$ cat src/rtl/alu_pkg.sv
// Shared definitions for the ALU operation sequencer.
// Holds the opcode/funct constants of the supported instruction subset, the ALU
// function (af) encodings, the exception cause codes and the sequencer FSM states.
package alu_pkg;

  // Primary opcodes (instr[31:26])
  localparam logic [5:0] OpRType = 6'h00;
  localparam logic [5:0] OpAddi  = 6'h08;
  localparam logic [5:0] OpAddiu = 6'h09;
  localparam logic [5:0] OpSlti  = 6'h0A;
  localparam logic [5:0] OpSltiu = 6'h0B;
  localparam logic [5:0] OpAndi  = 6'h0C;
  localparam logic [5:0] OpOri   = 6'h0D;
  localparam logic [5:0] OpXori  = 6'h0E;
  localparam logic [5:0] OpLui   = 6'h0F;

  // R-type function codes (instr[5:0])
  localparam logic [5:0] FnAdd  = 6'h20;
  localparam logic [5:0] FnAddu = 6'h21;
  localparam logic [5:0] FnSub  = 6'h22;
  localparam logic [5:0] FnSubu = 6'h23;
  localparam logic [5:0] FnAnd  = 6'h24;
  localparam logic [5:0] FnOr   = 6'h25;
  localparam logic [5:0] FnXor  = 6'h26;
  localparam logic [5:0] FnSlt  = 6'h2A;
  localparam logic [5:0] FnSltu = 6'h2B;

  // ALU function selector encodings
  localparam logic [3:0] AfAdd  = 4'b0000;
  localparam logic [3:0] AfAddu = 4'b0001;
  localparam logic [3:0] AfSub  = 4'b0010;
  localparam logic [3:0] AfSubu = 4'b0011;
  localparam logic [3:0] AfAnd  = 4'b0100;
  localparam logic [3:0] AfOr   = 4'b0101;
  localparam logic [3:0] AfXor  = 4'b0110;
  localparam logic [3:0] AfLui  = 4'b0111;
  localparam logic [3:0] AfSlt  = 4'b1010;
  localparam logic [3:0] AfSltu = 4'b1011;

  // Exception cause codes
  localparam logic [1:0] ExcNone     = 2'b00;
  localparam logic [1:0] ExcIllegal  = 2'b01;
  localparam logic [1:0] ExcOverflow = 2'b10;

  typedef enum logic [1:0] {
    StIdle,
    StRead,
    StExec,
    StWb
  } state_e;

endpackage

$ cat src/rtl/alu_decode.sv
// Combinational instruction decoder.
// Maps opcode/funct to the ALU selector, immediate select, zero-extend select and
// an illegal flag for anything outside the supported subset.
// Ports:
//   opcode, funct : instruction fields instr[31:26], instr[5:0]
//   af            : ALU function selector
//   imm_sel       : 1 selects the 16-bit immediate as second operand
//   zero_ext      : 1 zero-extends the immediate, 0 sign-extends
//   illegal       : unsupported opcode or funct
module alu_decode
  import alu_pkg::*;
(
  input  logic [5:0] opcode,
  input  logic [5:0] funct,
  output logic [3:0] af,
  output logic       imm_sel,
  output logic       zero_ext,
  output logic       illegal
);

  always_comb begin
    af       = AfAdd;
    imm_sel  = 1'b0;
    zero_ext = 1'b0;
    illegal  = 1'b0;
    unique case (opcode)
      OpRType: begin
        unique case (funct)
          FnAdd:   af = AfAdd;
          FnAddu:  af = AfAddu;
          FnSub:   af = AfSub;
          FnSubu:  af = AfSubu;
          FnAnd:   af = AfAnd;
          FnOr:    af = AfOr;
          FnXor:   af = AfXor;
          FnSlt:   af = AfSlt;
          FnSltu:  af = AfSltu;
          default: illegal = 1'b1;
        endcase
      end
      OpAddi:  begin af = AfAdd;  imm_sel = 1'b1; end
      OpAddiu: begin af = AfAddu; imm_sel = 1'b1; end
      OpSlti:  begin af = AfSlt;  imm_sel = 1'b1; end
      OpSltiu: begin af = AfSltu; imm_sel = 1'b1; end
      OpAndi:  begin af = AfAnd;  imm_sel = 1'b1; zero_ext = 1'b1; end
      OpOri:   begin af = AfOr;   imm_sel = 1'b1; zero_ext = 1'b1; end
      OpXori:  begin af = AfXor;  imm_sel = 1'b1; zero_ext = 1'b1; end
      OpLui:   begin af = AfLui;  imm_sel = 1'b1; end
      default: illegal = 1'b1;
    endcase
  end

endmodule

$ cat src/rtl/alu_op_sequencer.sv
// Multi-cycle sequencer driving an external ALU and register file.
// Flow: IDLE (accept) -> READ (operands, decode) -> EXEC (ALU) -> WB -> IDLE.
// Illegal instructions skip EXEC. Build option: define ALU_OVF_TRAP_EN to turn
// signed overflow on add/sub into an exception (cause 10) with writeback suppressed.
// Ports:
//   clk, rst_n                   : clock, asynchronous active-low reset
//   instr_valid/instr/instr_ready: instruction handshake (ready only in IDLE)
//   rf_raddr_a/b, rf_rdata_a/b   : register-file read (data one cycle after address)
//   alu_af/i/u/imm/srca/srcb     : ALU controls and operands, held during EXEC
//   alu_res/zero/neg/ovf         : ALU result and flags
//   wb_en/wb_addr/wb_data        : register writeback
//   done, exc, exc_cause         : completion and exception report
//   flag_z, flag_n               : registered result flags
module alu_op_sequencer
  import alu_pkg::*;
#(
  parameter int unsigned DW = 32,
  parameter int unsigned AW = 5
) (
  input  logic          clk,
  input  logic          rst_n,
  input  logic          instr_valid,
  input  logic [31:0]   instr,
  output logic          instr_ready,
  output logic [AW-1:0] rf_raddr_a,
  output logic [AW-1:0] rf_raddr_b,
  input  logic [DW-1:0] rf_rdata_a,
  input  logic [DW-1:0] rf_rdata_b,
  output logic [3:0]    alu_af,
  output logic          alu_i,
  output logic          alu_u,
  output logic [15:0]   alu_imm,
  output logic [DW-1:0] alu_srca,
  output logic [DW-1:0] alu_srcb,
  input  logic [DW-1:0] alu_res,
  input  logic          alu_zero,
  input  logic          alu_neg,
  input  logic          alu_ovf,
  output logic          wb_en,
  output logic [AW-1:0] wb_addr,
  output logic [DW-1:0] wb_data,
  output logic          done,
  output logic          exc,
  output logic [1:0]    exc_cause,
  output logic          flag_z,
  output logic          flag_n
);

  state_e        state_q, state_d;
  logic [31:0]   instr_q;
  logic [DW-1:0] srca_q, srcb_q, res_q;
  logic [3:0]    af_q;
  logic          i_q, u_q, illegal_q;
  logic          zero_q, neg_q, ovf_q;
  logic          flag_z_q, flag_n_q;
  logic [1:0]    exc_cause_q;

  logic [3:0]    dec_af;
  logic          dec_i, dec_u, dec_illegal;
  logic          ovf_trap;
  logic [1:0]    cause;
  logic          in_wb;
  logic [31:0]   raddr_src;

  alu_decode u_decode (
    .opcode   (instr_q[31:26]),
    .funct    (instr_q[5:0]),
    .af       (dec_af),
    .imm_sel  (dec_i),
    .zero_ext (dec_u),
    .illegal  (dec_illegal)
  );

  always_comb begin
    state_d = state_q;
    unique case (state_q)
      StIdle:  if (instr_valid) state_d = StRead;
      StRead:  state_d = dec_illegal ? StWb : StExec;
      StExec:  state_d = StWb;
      StWb:    state_d = StIdle;
      default: state_d = StIdle;
    endcase
  end

`ifdef ALU_OVF_TRAP_EN
  assign ovf_trap = ovf_q && ((af_q == AfAdd) || (af_q == AfSub));
`else
  logic unused_ovf;
  assign unused_ovf = ovf_q;
  assign ovf_trap   = 1'b0;
`endif

  // Illegal wins: ovf_q is stale when EXEC was skipped.
  always_comb begin
    cause = ExcNone;
    if (illegal_q)     cause = ExcIllegal;
    else if (ovf_trap) cause = ExcOverflow;
  end

  always_ff @(posedge clk or negedge rst_n) begin
    if (!rst_n) begin
      state_q     <= StIdle;
      instr_q     <= '0;
      srca_q      <= '0;
      srcb_q      <= '0;
      af_q        <= '0;
      i_q         <= 1'b0;
      u_q         <= 1'b0;
      illegal_q   <= 1'b0;
      res_q       <= '0;
      zero_q      <= 1'b0;
      neg_q       <= 1'b0;
      ovf_q       <= 1'b0;
      flag_z_q    <= 1'b0;
      flag_n_q    <= 1'b0;
      exc_cause_q <= ExcNone;
    end else begin
      state_q <= state_d;
      if (state_q == StIdle && instr_valid) instr_q <= instr;
      if (state_q == StRead) begin
        srca_q    <= rf_rdata_a;
        srcb_q    <= rf_rdata_b;
        af_q      <= dec_af;
        i_q       <= dec_i;
        u_q       <= dec_u;
        illegal_q <= dec_illegal;
      end
      if (state_q == StExec) begin
        res_q  <= alu_res;
        zero_q <= alu_zero;
        neg_q  <= alu_neg;
        ovf_q  <= alu_ovf;
      end
      if (state_q == StWb) begin
        exc_cause_q <= cause;
        if (cause == ExcNone) begin
          flag_z_q <= zero_q;
          flag_n_q <= neg_q;
        end
      end
    end
  end

  // In IDLE the address comes straight from the offered word so the register file
  // sees it at the accept edge and returns data during READ.
  assign raddr_src   = (state_q == StIdle) ? instr : instr_q;
  assign rf_raddr_a  = AW'(raddr_src[25:21]);
  assign rf_raddr_b  = AW'(raddr_src[20:16]);

  assign instr_ready = (state_q == StIdle);
  assign in_wb       = (state_q == StWb);

  assign alu_af   = af_q;
  assign alu_i    = i_q;
  assign alu_u    = u_q;
  assign alu_imm  = instr_q[15:0];
  assign alu_srca = srca_q;
  assign alu_srcb = srcb_q;

  assign wb_addr   = i_q ? AW'(instr_q[20:16]) : AW'(instr_q[15:11]);
  assign wb_data   = res_q;
  assign wb_en     = in_wb && (cause == ExcNone) && (wb_addr != '0);
  assign done      = in_wb;
  assign exc       = in_wb && (cause != ExcNone);
  assign exc_cause = in_wb ? cause : exc_cause_q;
  assign flag_z    = flag_z_q;
  assign flag_n    = flag_n_q;

endmodule

$ cat config.mk
export PLATFORM = asap7
export DESIGN_NAME = alu_op_sequencer
export DESIGN_NICKNAME = d
export VERILOG_FILES = /design/src/rtl/alu_pkg.sv /design/src/rtl/alu_decode.sv /design/src/rtl/alu_op_sequencer.sv
export SDC_FILE = /design/constraint.sdc
export NUM_CORES = 1
export LEC_CHECK = 0
export ABC_AREA = 1
export BUFFER_PORTS_ARGS = -buffer_cell BUFx2_ASAP7_75t_R
export CAP_MARGIN = 5
export CORE_MARGIN = 2
export CORE_UTILIZATION = 46
export CORNER = BC
export CTS_CLUSTER_DIAMETER = 40
export DETAILED_ROUTE_END_ITERATION = 12
export PLACE_DENSITY = 0.83
export SYNTH_ARGS = -nofsm -noshare
export SYNTH_HDL_FRONTEND = slang
export SYNTH_SLANG_ARGS = --single-unit
export TNS_END_PERCENT = 5
$ cat constraint.sdc
# times in ps, capacitances in fF
create_clock -name clk -period 144 [get_ports clk]
set_input_delay 21.6 -clock clk [delete_from_list [all_inputs] [get_ports clk]]
set_output_delay 21.6 -clock clk [all_outputs]
set_load 5 [all_outputs]
$ cat asap7_excerpts/config.mk
# From asap7/config.mk (excerpt)
# The design's config.mk overrides what is set with ?=.
export DONT_USE_CELLS          = *x1p*_ASAP7* *xp*_ASAP7*
export DONT_USE_CELLS          += SDF* ICG*
export IO_PLACER_H             ?= M4
export IO_PLACER_V             ?= M5
export PLACE_DENSITY ?= 0.60
export MIN_ROUTING_LAYER       ?= M2
export MIN_CLK_ROUTING_LAYER   ?= M4
export MAX_ROUTING_LAYER       ?= M7
$ cat asap7_excerpts/tech.lef
# From asap7/lef/asap7_tech_1x_201209.lef (excerpt)
LAYER M2
  TYPE ROUTING ;
  DIRECTION HORIZONTAL ;
  WIDTH 0.018 ;
  PITCH 0.045 0.036 ;
END M2
LAYER M3
  TYPE ROUTING ;
  DIRECTION VERTICAL ;
  PITCH 0.036 ;
  WIDTH 0.018 ;
END M3
LAYER M4
  TYPE ROUTING ;
  DIRECTION HORIZONTAL ;
  PITCH 0.048 ;
  WIDTH 0.024 ;
END M4
LAYER M5
  TYPE ROUTING ;
  DIRECTION VERTICAL ;
  PITCH 0.048 ;
  WIDTH 0.024 ;
END M5
LAYER M6
  TYPE ROUTING ;
  DIRECTION HORIZONTAL ;
  PITCH 0.064 ;
  WIDTH 0.032 ;
END M6
LAYER M7
  TYPE ROUTING ;
  DIRECTION VERTICAL ;
  PITCH 0.064 ;
  WIDTH 0.032 ;
  TYPE ROUTING ;
  DIRECTION VERTICAL ;
END M7
# From asap7/lef/asap7sc7p5t_28_R_1x_220121a.lef (excerpt)
SITE asap7sc7p5t
  CLASS CORE ;
  SIZE 0.054 BY 0.270 ;
END asap7sc7p5t
$ cat asap7_excerpts/setRC.tcl
# From asap7/setRC.tcl (excerpt)
# kohm/um and fF/um, for estimates until the routed wires are extracted.
set_layer_rc -layer M2 -resistance 4.62311E-02 -capacitance 1.84542E-01
set_layer_rc -layer M3 -resistance 3.63251E-02 -capacitance 1.53955E-01
set_layer_rc -layer M4 -resistance 2.03083E-02 -capacitance 1.89434E-01
set_layer_rc -layer M5 -resistance 1.93005E-02 -capacitance 1.71593E-01
set_layer_rc -layer M6 -resistance 1.18619E-02 -capacitance 1.76146E-01
set_layer_rc -layer M7 -resistance 1.25311E-02 -capacitance 1.47030E-01
set_wire_rc -signal -resistance 3.23151E-02 -capacitance 1.73323E-01
set_wire_rc -clock -resistance 5.13971E-02 -capacitance 1.44549E-01
$ cat asap7_excerpts/cells.lib
/* Parts of the Liberty data used for synthesis and timing (excerpt, values as in the source).
   Cells: for some kinds of gate, the type with the most total area after synthesis. It also covers
   part of the worst setup path after synthesis. Delay tables are given for some arcs of that path,
   cut to the rows and columns near its slews and loads. Further tables are examples, with their
   first few index points only. Units and nominal conditions, the same in each file, are given once.
   Other cells, attributes and tables are omitted. */
/* asap7/lib/NLDM/asap7sc7p5t_AO_RVT_FF_nldm_211120.lib.gz */
library (asap7sc7p5t_AO_RVT_FF_nldm_211120) {
  delay_model : table_lookup;
  capacitive_load_unit (1,ff);
  leakage_power_unit : "1pW";
  time_unit : "1ps";
  voltage_unit : "1V";
  nom_temperature : 0;
  nom_voltage : 0.77;
  operating_conditions (PVT_0P77V_0C) {
    process : 1;
    temperature : 0;
    voltage : 0.77;
  }
  lu_table_template (delay_template_7x7_x1) {
    variable_1 : input_net_transition;
    variable_2 : total_output_net_capacitance;
  }
  power_lut_template (power_template_7x7_x1) {
    variable_1 : input_transition_time;
    variable_2 : total_output_net_capacitance;
  }
  cell (AO21x1_ASAP7_75t_R) {
    area : 0.08748;
    leakage_power () {
      value : 82.0151;
    }
    pin (Y) {
      direction : output;
      function : "(A1 * A2) + (B)";
      max_capacitance : 46.08;
      timing () {
        related_pin : "A2";
        timing_sense : positive_unate;
        timing_type : combinational;
        cell_fall (delay_template_7x7_x1) {
          index_1 ("10, 20, 40");
          index_2 ("0.72, 1.44");
          values ( \
            "14.8948, 17.0571", \
            "17.4909, 19.6835", \
            "21.1703, 23.4258" \
          );
        }
      }
      internal_power () {
        related_pin : "B";
        when : "(!A1 * !A2)";
        rise_power (power_template_7x7_x1) {
          index_1 ("5, 10");
          index_2 ("0.72, 1.44, 2.88");
          values ( \
            "0.124563, 0.130423, 0.135505", \
            "0.118582, 0.123404, 0.128664" \
          );
        }
      }
    }
    pin (A1) {
      direction : input;
      capacitance : 0.620008;
      rise_capacitance : 0.620008;
      fall_capacitance : 0.611597;
    }
    pin (A2) {
      direction : input;
      capacitance : 0.634173;
      rise_capacitance : 0.634173;
      fall_capacitance : 0.634001;
    }
    pin (B) {
      direction : input;
      capacitance : 0.634463;
      rise_capacitance : 0.626818;
      fall_capacitance : 0.634463;
    }
  }
  cell (AOI21x1_ASAP7_75t_R) {
    area : 0.11664;
    pin (Y) {
      direction : output;
      function : "(!A1 * !B) + (!A2 * !B)";
      max_capacitance : 23.04;
      timing () {
        related_pin : "A2";
        timing_sense : negative_unate;
        timing_type : combinational;
        cell_rise (delay_template_7x7_x1) {
          index_1 ("20, 40");
          index_2 ("2.88, 5.76");
          values ( \
            "16.7629, 24.143", \
            "20.4805, 28.7235" \
          );
        }
      }
    }
    pin (A1) {
      direction : input;
      capacitance : 1.23979;
      rise_capacitance : 1.22328;
      fall_capacitance : 1.23979;
    }
    pin (A2) {
      direction : input;
      capacitance : 1.08977;
      rise_capacitance : 1.08884;
      fall_capacitance : 1.08977;
    }
    pin (B) {
      direction : input;
      capacitance : 1.24162;
      rise_capacitance : 1.24162;
      fall_capacitance : 1.23913;
    }
  }
}
/* asap7/lib/NLDM/asap7sc7p5t_INVBUF_RVT_FF_nldm_220122.lib.gz */
library (asap7sc7p5t_INVBUF_RVT_FF_nldm_211120) {
  lu_table_template (delay_template_7x7_x1) {
    variable_1 : input_net_transition;
    variable_2 : total_output_net_capacitance;
  }
  cell (BUFx6f_ASAP7_75t_R) {
    area : 0.1458;
    pin (Y) {
      direction : output;
      function : "A";
      max_capacitance : 184.32;
      timing () {
        related_pin : "A";
        timing_sense : positive_unate;
        timing_type : combinational;
        cell_rise (delay_template_7x7_x1) {
          index_1 ("10, 20");
          index_2 ("5.76, 11.52");
          values ( \
            "14.4453, 17.3573", \
            "17.0001, 19.9247" \
          );
        }
      }
    }
    pin (A) {
      direction : input;
      capacitance : 1.33316;
      rise_capacitance : 1.33316;
      fall_capacitance : 1.32962;
    }
  }
  cell (INVx1_ASAP7_75t_R) {
    area : 0.04374;
    leakage_power () {
      value : 32.6162;
    }
    pin (Y) {
      direction : output;
      function : "!A";
      max_capacitance : 46.08;
      timing () {
        related_pin : "A";
        timing_sense : negative_unate;
        timing_type : combinational;
        cell_fall (delay_template_7x7_x1) {
          index_1 ("5, 10, 20, 40");
          index_2 ("5.76, 11.52");
          values ( \
            "16.3992, 29.7051", \
            "17.9746, 31.2557", \
            "21.2492, 34.4354", \
            "27.2499, 40.9069" \
          );
        }
      }
    }
    pin (A) {
      direction : input;
      capacitance : 0.683716;
      rise_capacitance : 0.683678;
      fall_capacitance : 0.683716;
    }
  }
}
/* asap7/lib/NLDM/asap7sc7p5t_SIMPLE_RVT_FF_nldm_211120.lib.gz */
library (asap7sc7p5t_SIMPLE_RVT_FF_nldm_250407) {
  lu_table_template (delay_template_7x7) {
    variable_1 : input_net_transition;
    variable_2 : total_output_net_capacitance;
  }
  cell (AND3x1_ASAP7_75t_R) {
    area : 0.08748;
    cell_leakage_power : 64.4823;
    leakage_power () {
      value : 64.4823;
    }
    pin (Y) {
      direction : output;
      function : "(A * B * C)";
      max_capacitance : 46.08;
    }
    pin (A) {
      direction : input;
      capacitance : 0.653322;
      rise_capacitance : 0.652422;
      fall_capacitance : 0.653322;
    }
    pin (B) {
      direction : input;
      capacitance : 0.612447;
      rise_capacitance : 0.612447;
      fall_capacitance : 0.601276;
    }
    pin (C) {
      direction : input;
      capacitance : 0.645417;
      rise_capacitance : 0.645417;
      fall_capacitance : 0.633478;
    }
  }
  cell (NOR2x1_ASAP7_75t_R) {
    area : 0.08748;
    cell_leakage_power : 45.8729;
    leakage_power () {
      value : 45.8729;
    }
    pin (Y) {
      direction : output;
      function : "(!A * !B)";
      max_capacitance : 46.08;
    }
    pin (A) {
      direction : input;
      capacitance : 1.08944;
      rise_capacitance : 1.05275;
      fall_capacitance : 1.08944;
    }
    pin (B) {
      direction : input;
      capacitance : 1.10419;
      rise_capacitance : 1.10419;
      fall_capacitance : 1.10223;
    }
  }
  cell (NOR3x1_ASAP7_75t_R) {
    area : 0.16038;
    pin (Y) {
      direction : output;
      function : "(!A * !B * !C)";
      max_capacitance : 46.08;
      timing () {
        related_pin : "B";
        timing_sense : negative_unate;
        timing_type : combinational;
        cell_fall (delay_template_7x7) {
          index_1 ("10, 20, 40");
          index_2 ("0.72, 1.44");
          values ( \
            "9.85096, 11.6699", \
            "12.4117, 14.5672", \
            "15.9457, 18.6904" \
          );
        }
      }
    }
    pin (A) {
      direction : input;
      capacitance : 1.43523;
      rise_capacitance : 1.43523;
      fall_capacitance : 1.43052;
    }
    pin (B) {
      direction : input;
      capacitance : 1.39649;
      rise_capacitance : 1.34722;
      fall_capacitance : 1.39649;
    }
    pin (C) {
      direction : input;
      capacitance : 1.3572;
      rise_capacitance : 1.30257;
      fall_capacitance : 1.3572;
    }
  }
}
/* asap7/lib/NLDM/asap7sc7p5t_SEQ_RVT_FF_nldm_220123.lib */
library (asap7sc7p5t_SEQ_RVT_FF_nldm_220123) {
  lu_table_template (delay_template_7x7) {
    variable_1 : input_net_transition;
    variable_2 : total_output_net_capacitance;
  }
  power_lut_template (passive_power_template_7x1) {
    variable_1 : input_transition_time;
  }
  cell (DFFASRHQNx1_ASAP7_75t_R) {
    area : 0.37908;
    leakage_power () {
      value : 190.671;
    }
    pin (QN) {
      direction : output;
      function : "IQN";
      max_capacitance : 46.08;
      timing () {
        related_pin : "CLK";
        timing_sense : non_unate;
        timing_type : rising_edge;
        cell_rise (delay_template_7x7) {
          index_1 ("5, 10");
          index_2 ("0.72, 1.44");
          values ( \
            "36.9439, 40.4758", \
            "38.459, 42.001" \
          );
        }
      }
    }
    pin (CLK) {
      direction : input;
      capacitance : 0.503152;
      rise_capacitance : 0.503152;
      fall_capacitance : 0.502958;
      internal_power () {
        when : "(!D * !RESETN * !SETN * !QN)";
        rise_power (passive_power_template_7x1) {
          index_1 ("5, 10");
          values ( \
            "0.3345, 0.32966" \
          );
        }
      }
    }
    pin (D) {
      direction : input;
      capacitance : 0.623429;
      rise_capacitance : 0.623429;
      fall_capacitance : 0.620511;
    }
    pin (RESETN) {
      direction : input;
      capacitance : 0.802909;
      rise_capacitance : 0.802909;
      fall_capacitance : 0.800303;
    }
    pin (SETN) {
      direction : input;
      capacitance : 1.16446;
      rise_capacitance : 1.16211;
      fall_capacitance : 1.16446;
    }
    ff (IQN,IQNN) {
      clear : "!SETN";
      clocked_on : "CLK";
      next_state : "!D";
      preset : "!RESETN";
    }
  }
}
### Cells and area after synthesis, for the excerpt's cell types

Instances and area:

| cell type | count | total area (µm²) |
|---|---|---|
| DFFASRHQNx1 | 143 | 54.208 |
| AO21x1 | 132 | 11.547 |
| NOR2x1 | 88 | 7.698 |
| INVx1 | 129 | 5.642 |
| AND3x1 | 52 | 4.549 |
| AOI21x1 | 6 | 0.700 |
| BUFx6f | 3 | 0.437 |
| NOR3x1 | 2 | 0.321 |
| other types (18) | 122 | 10.643 |
| all cells | 677 | 95.747 |

### Cell delays on the worst setup path before layout

OpenSTA, ideal clock, no wires.

| start of the path | value |
|---|---|
| kind | register to output |
| clock arrival at the launching flip-flop | 0.0 ps |

Arc by arc:

| cell type | pins | transitions | slew at the input (ps) | output load (fF) | cell delay (ps) |
|---|---|---|---|---|---|
| DFFASRHQNx1 | CLK -> QN | rise -> rise | 0.0 | 1.33 | 38.4 |
| BUFx6f | A -> Y | rise -> rise | 17.7 | 7.05 | 17.1 |
| INVx1 | A -> Y | rise -> fall | 10.7 | 6.88 | 20.8 |
| AO21x1 | A2 -> Y | fall -> fall | 35.1 | 0.68 | 20.2 |
| INVx1 | A -> Y | fall -> rise | 7.7 | 6.35 | 20.9 |
| NOR3x1 | B -> Y | rise -> fall | 39.2 | 1.09 | 17.2 |
| AOI21x1 | A2 -> Y | fall -> rise | 20.6 | 5.00 | 22.3 |

| at the end point | value |
|---|---|
| arrival | 156.9 ps |
| data required time | 122.4 ps |
| setup slack | -34.5 ps |

==> implementation parameters <==
Parameter                              Value

Status
  Outcome ... finished, violations left
  Violations in the final reports ... negative setup slack

Power
  Final Power ... 11.6 mW
  IR drop worst, VDD ... a little over 0.02 V
  Total power density per cell area ... slightly above 70000 nW/um2
  Leakage ... 85.4 nW

STA
  Worst hold-check slack ... 4.64 ps
  Actual transition at the worst max-transition pin ... 78.5 ps
  Post-route clock skew ... 4.64 ps
  Total count of hold-check failures in the final report ... 0
  Fmax achieved ... approximately 4400 MHz
  Smallest setup slack after layout ... -85.8 ps
  Unrepaired setup endpoints after global routing ... true
  Fin crit period ... 230 ps
  Period utilisation layout ... 160%
  Final TNS setup ... -6675 ps
  Worst relative slew slack ... between 70 and 80%
  Setup Viol. Count Final ... 282
  Final number of max-transition violations ... 0

Floorplan
  Number of cell rows ... 52
  Chip Width ... 18.4 um
  Die footprint ... 340 um2
  Starting Density ... roughly 47%
  Core area ... 202 um2
  Count of boundary I/O pins ... about 280
  Die Y ... 18.4 um

Finish
  Number of fillers in the final layout ... 687
  Post-Layout Cell Count ... between 1500 and 2000
  Fraction of final layout cells with drive strength greater than 1 ... 52.7%
  Final core utilization ... 81.9%
  Count of antenna diodes in the layout ... 0
  Area growth, synth to finish ... 72.5%
  Post-route cell area ... 165 um2
  Final #Nets ... 1611

Synthesis
  Synthesis-stage register bit count ... 143
  Most instantiated flip-flop cell in the synthesis netlist ... DFFASRHQNx1_ASAP7_75t_R
  Register area share after synthesis ... 56.6%
  Async set or reset register ratio after synthesis ... 100%
  Cell with the most instances after synthesis ... DFFASRHQNx1_ASAP7_75t_R
  Total of warnings raised by yosys ... 1
  Synth top area share ... 56.6%
  Most area-hungry cell type in the Yosys netlist ... DFFASRHQNx1_ASAP7_75t_R
  Post-Syn Area per Cell ... 0.141 um2
  Cells after Synth ... roughly 680
  Netlist Area Pre-Place ... 95.7 um2
  Top cells by count, synth ... 143 x DFFASRHQNx1_ASAP7_75t_R, 132 x AO21x1_ASAP7_75t_R, 129 x INVx1_ASAP7_75t_R
  Number of distinct standard cells referenced by the synthesized netlist ... 26
  Largest cells by area after synthesis ... DFFASRHQNx1_ASAP7_75t_R 57%, AO21x1_ASAP7_75t_R 12%, NOR2x1_ASAP7_75t_R 8.0%, INVx1_ASAP7_75t_R 5.9%, AND3x1_ASAP7_75t_R 4.8%

Critical path
  Cells along the critical path ... BUFx3, INVx3, AO21x1, INVx2, NOR3x1, AOI21x1, BUFx3
  Worst path arrival time ... 208 ps
  Maximum fanout along the worst path ... 4
  Delay of the slowest cell on the worst path ... between 50 and 60 ps
  Worst-case reg-to-reg path depth ... 7
  Register-to-register setup slack ... -42 ps
  CP dominant cell by count ... BUFx3_ASAP7_75t_R
  Capturing instance or port of the critical path ... wb_en
  Reg-to-Reg End ... instr_q[7]$_DFFE_PN0P_
  CP Launch Type ... register
  Category of the most critical setup path ... reg2out
  Worst setup EP type ... primary output
  Worst setup path start ... alu_i$_DFFE_PN0P_
  Required @ worst endpoint ... roughly 120 ps
  Cell type of the slowest stage on the worst timing path ... DFFASRHQNx1_ASAP7_75t_R
  Reg-to-Reg Start ... state_q[0]$_DFFE_PN0P_

Detailed routing
  Routed vias/inst ... 6.25
  Final routed DRC violation total ... 0
  M3 WL ... 1840 um
  Number of search-and-repair iterations in the first detailed-routing pass ... 4
  Iteration-0 DRC count of the detailed router ... 302
  Remaining number of nets flagged by the antenna check after routing ... 0
  Total detailed-routing wirelength ... 3680 um
  WL/cell ... 2.31 um
  M4 routed WL ... 575 um
  Total via count in the routed design ... 9956
  Sum of routed wire segments on M2 ... 1010 um

Worst hold path
  Kind of path behind the tightest hold check ... in2reg
  Instance count along the most critical hold path ... 5

Clock tree
  Clock Path Buffers ... 2
  TritonCTS clock tree ... done
  TritonCTS sink count ... between 100 and 150
  Root buffer selected by CTS ... BUFx4_ASAP7_75t_R
  Skew-Pair Late Insertion Delay ... 63 ps
  Number of buffers added by the clock tree synthesis step ... 17
  Level count of the clock H-tree ... 4
  Clock slew at the register clock pins of the worst setup and hold paths ... 14 ps

Placed design
  Total cell area at the placement stage ... 127 um2
  Final weighted congestion in routability-driven placement ... 0.570
  Worst slack at placement ... -17.6 ps
  Total of buffers placed on input and output ports ... about 270
  Placed cell count ... 1200
  HPWL after detailed placement ... 2000 um

Global routing
  Number of global-route vias before repair ... 8776
  Overall track demand over capacity in global routing ... 11.1%
  First-pass GRT wire length ... 4810 um
  Pin count of the biggest net entering global routing ... 42
  Global route overflow ... 0

Run
  Max-cap violations ... 0
registers in the layout (all words and copies together) (netlist names), 2 cells and up:
name	cells
alu_af	4
wb_data	32
alu_srca	32
state_q	2
instr_q	32
exc_cause_q	2
alu_srcb	32
critical path, delay by kind of cell, from the launching register on:
kind / cells / cell delay (ps)
AOI/OAI and AO/OA: 2 / 27
and+or+nand+nor: 1 / 13
DFF: 1 / 51
buffers and inverters: 4 / 51
layer usage:
metal  vias to the layer above  track usage (%)  share of wire, %
M7                           -                0                 0
M5                           0             4.44               6.8
M4                         203             5.93                16
M1                        3544                -                 -
M3                        1076             22.7                50
M6                           0                0                 0
M2                        5133             21.5                28
logic make-up (layout without fill, tap and decap cells):
logic type | after synthesis | in the layout | share of synthesized area (%)
AOI/OAI and AO/OA | 164 | 164 | 15.7
and+or+nand+nor | 185 | 185 | 17.3
buffers and inverters | 184 | 854 | 10.3
DFF | 143 | 143 | 56.6
other | 1 | 143 | 0.0457
worst min-delay path by stage:
stage,slack [ps],endpoint,from
6_report,5,wb_data[14]$_DFFE_PN0P_,alu_res[14]
5_1_grt,3,wb_data[25]$_DFFE_PN0P_,alu_res[25]
4_1_cts,-19,wb_data[10]$_DFFE_PN0P_,alu_res[10]
3_5_place_dp,32,alu_srca[2]$_DFFE_PN0P_,rst_n
3_3_place_gp,32,alu_srca[2]$_DFFE_PN0P_,rst_n
2_1_floorplan,5,alu_af[0]$_DFFE_PN0P_,rst_n
final cells by class:
type / count / area [um2] / area share [%]
clock inverters: 9 / 1.04 / 0.627
tie cells: 143 / 6.25 / 3.79
clock buffers: 22 / 4.53 / 2.74
multi-input cells: 349 / 32.5 / 19.7
flip-flops and latches: 143 / 54.2 / 32.8
repair buffers: 690 / 57.6 / 34.8
well taps: 104 / 3.03 / 1.84
inverters: 133 / 6.05 / 3.66
report_power, final:
part | leakage (nW) | total (mW) | switching [mW] | internal [mW]
registers | 16.5 | 3.04 | 0.497 | 2.55
clock network | 4.98 | 1.58 | 0.651 | 0.928
logic | 64.0 | 7.01 | 3.76 | 3.25
cells in the final DEF, fill, tap and decap left out, drive strengths merged:
master       n
AO21       132
AOI22        2
DFFASRHQN  143
OR4          2
AND3        52
CKINVDC      1
AO32         1
OR3          1
NAND2       31
OR5          1
OR2          1
OA21        20
OAI21        2
AOI21        6
TIEHI      143
NOR2        89
BUF        712
AND2         6
NOR3         2
OA211        1
INV        141
timing repair:
item | 4_1_cts | 5_1_grt
setup endpoints to repair | 278 | 282
endpoints found under the hold margin | 165 | 90
hold buffers | 249 | 97
gates cloned | 1 | 0
setup buffers | 8 | 7
pin swaps | 25 | 4
gates resized for setup | 220 | 10
Power figures use the tool's default switching activity.
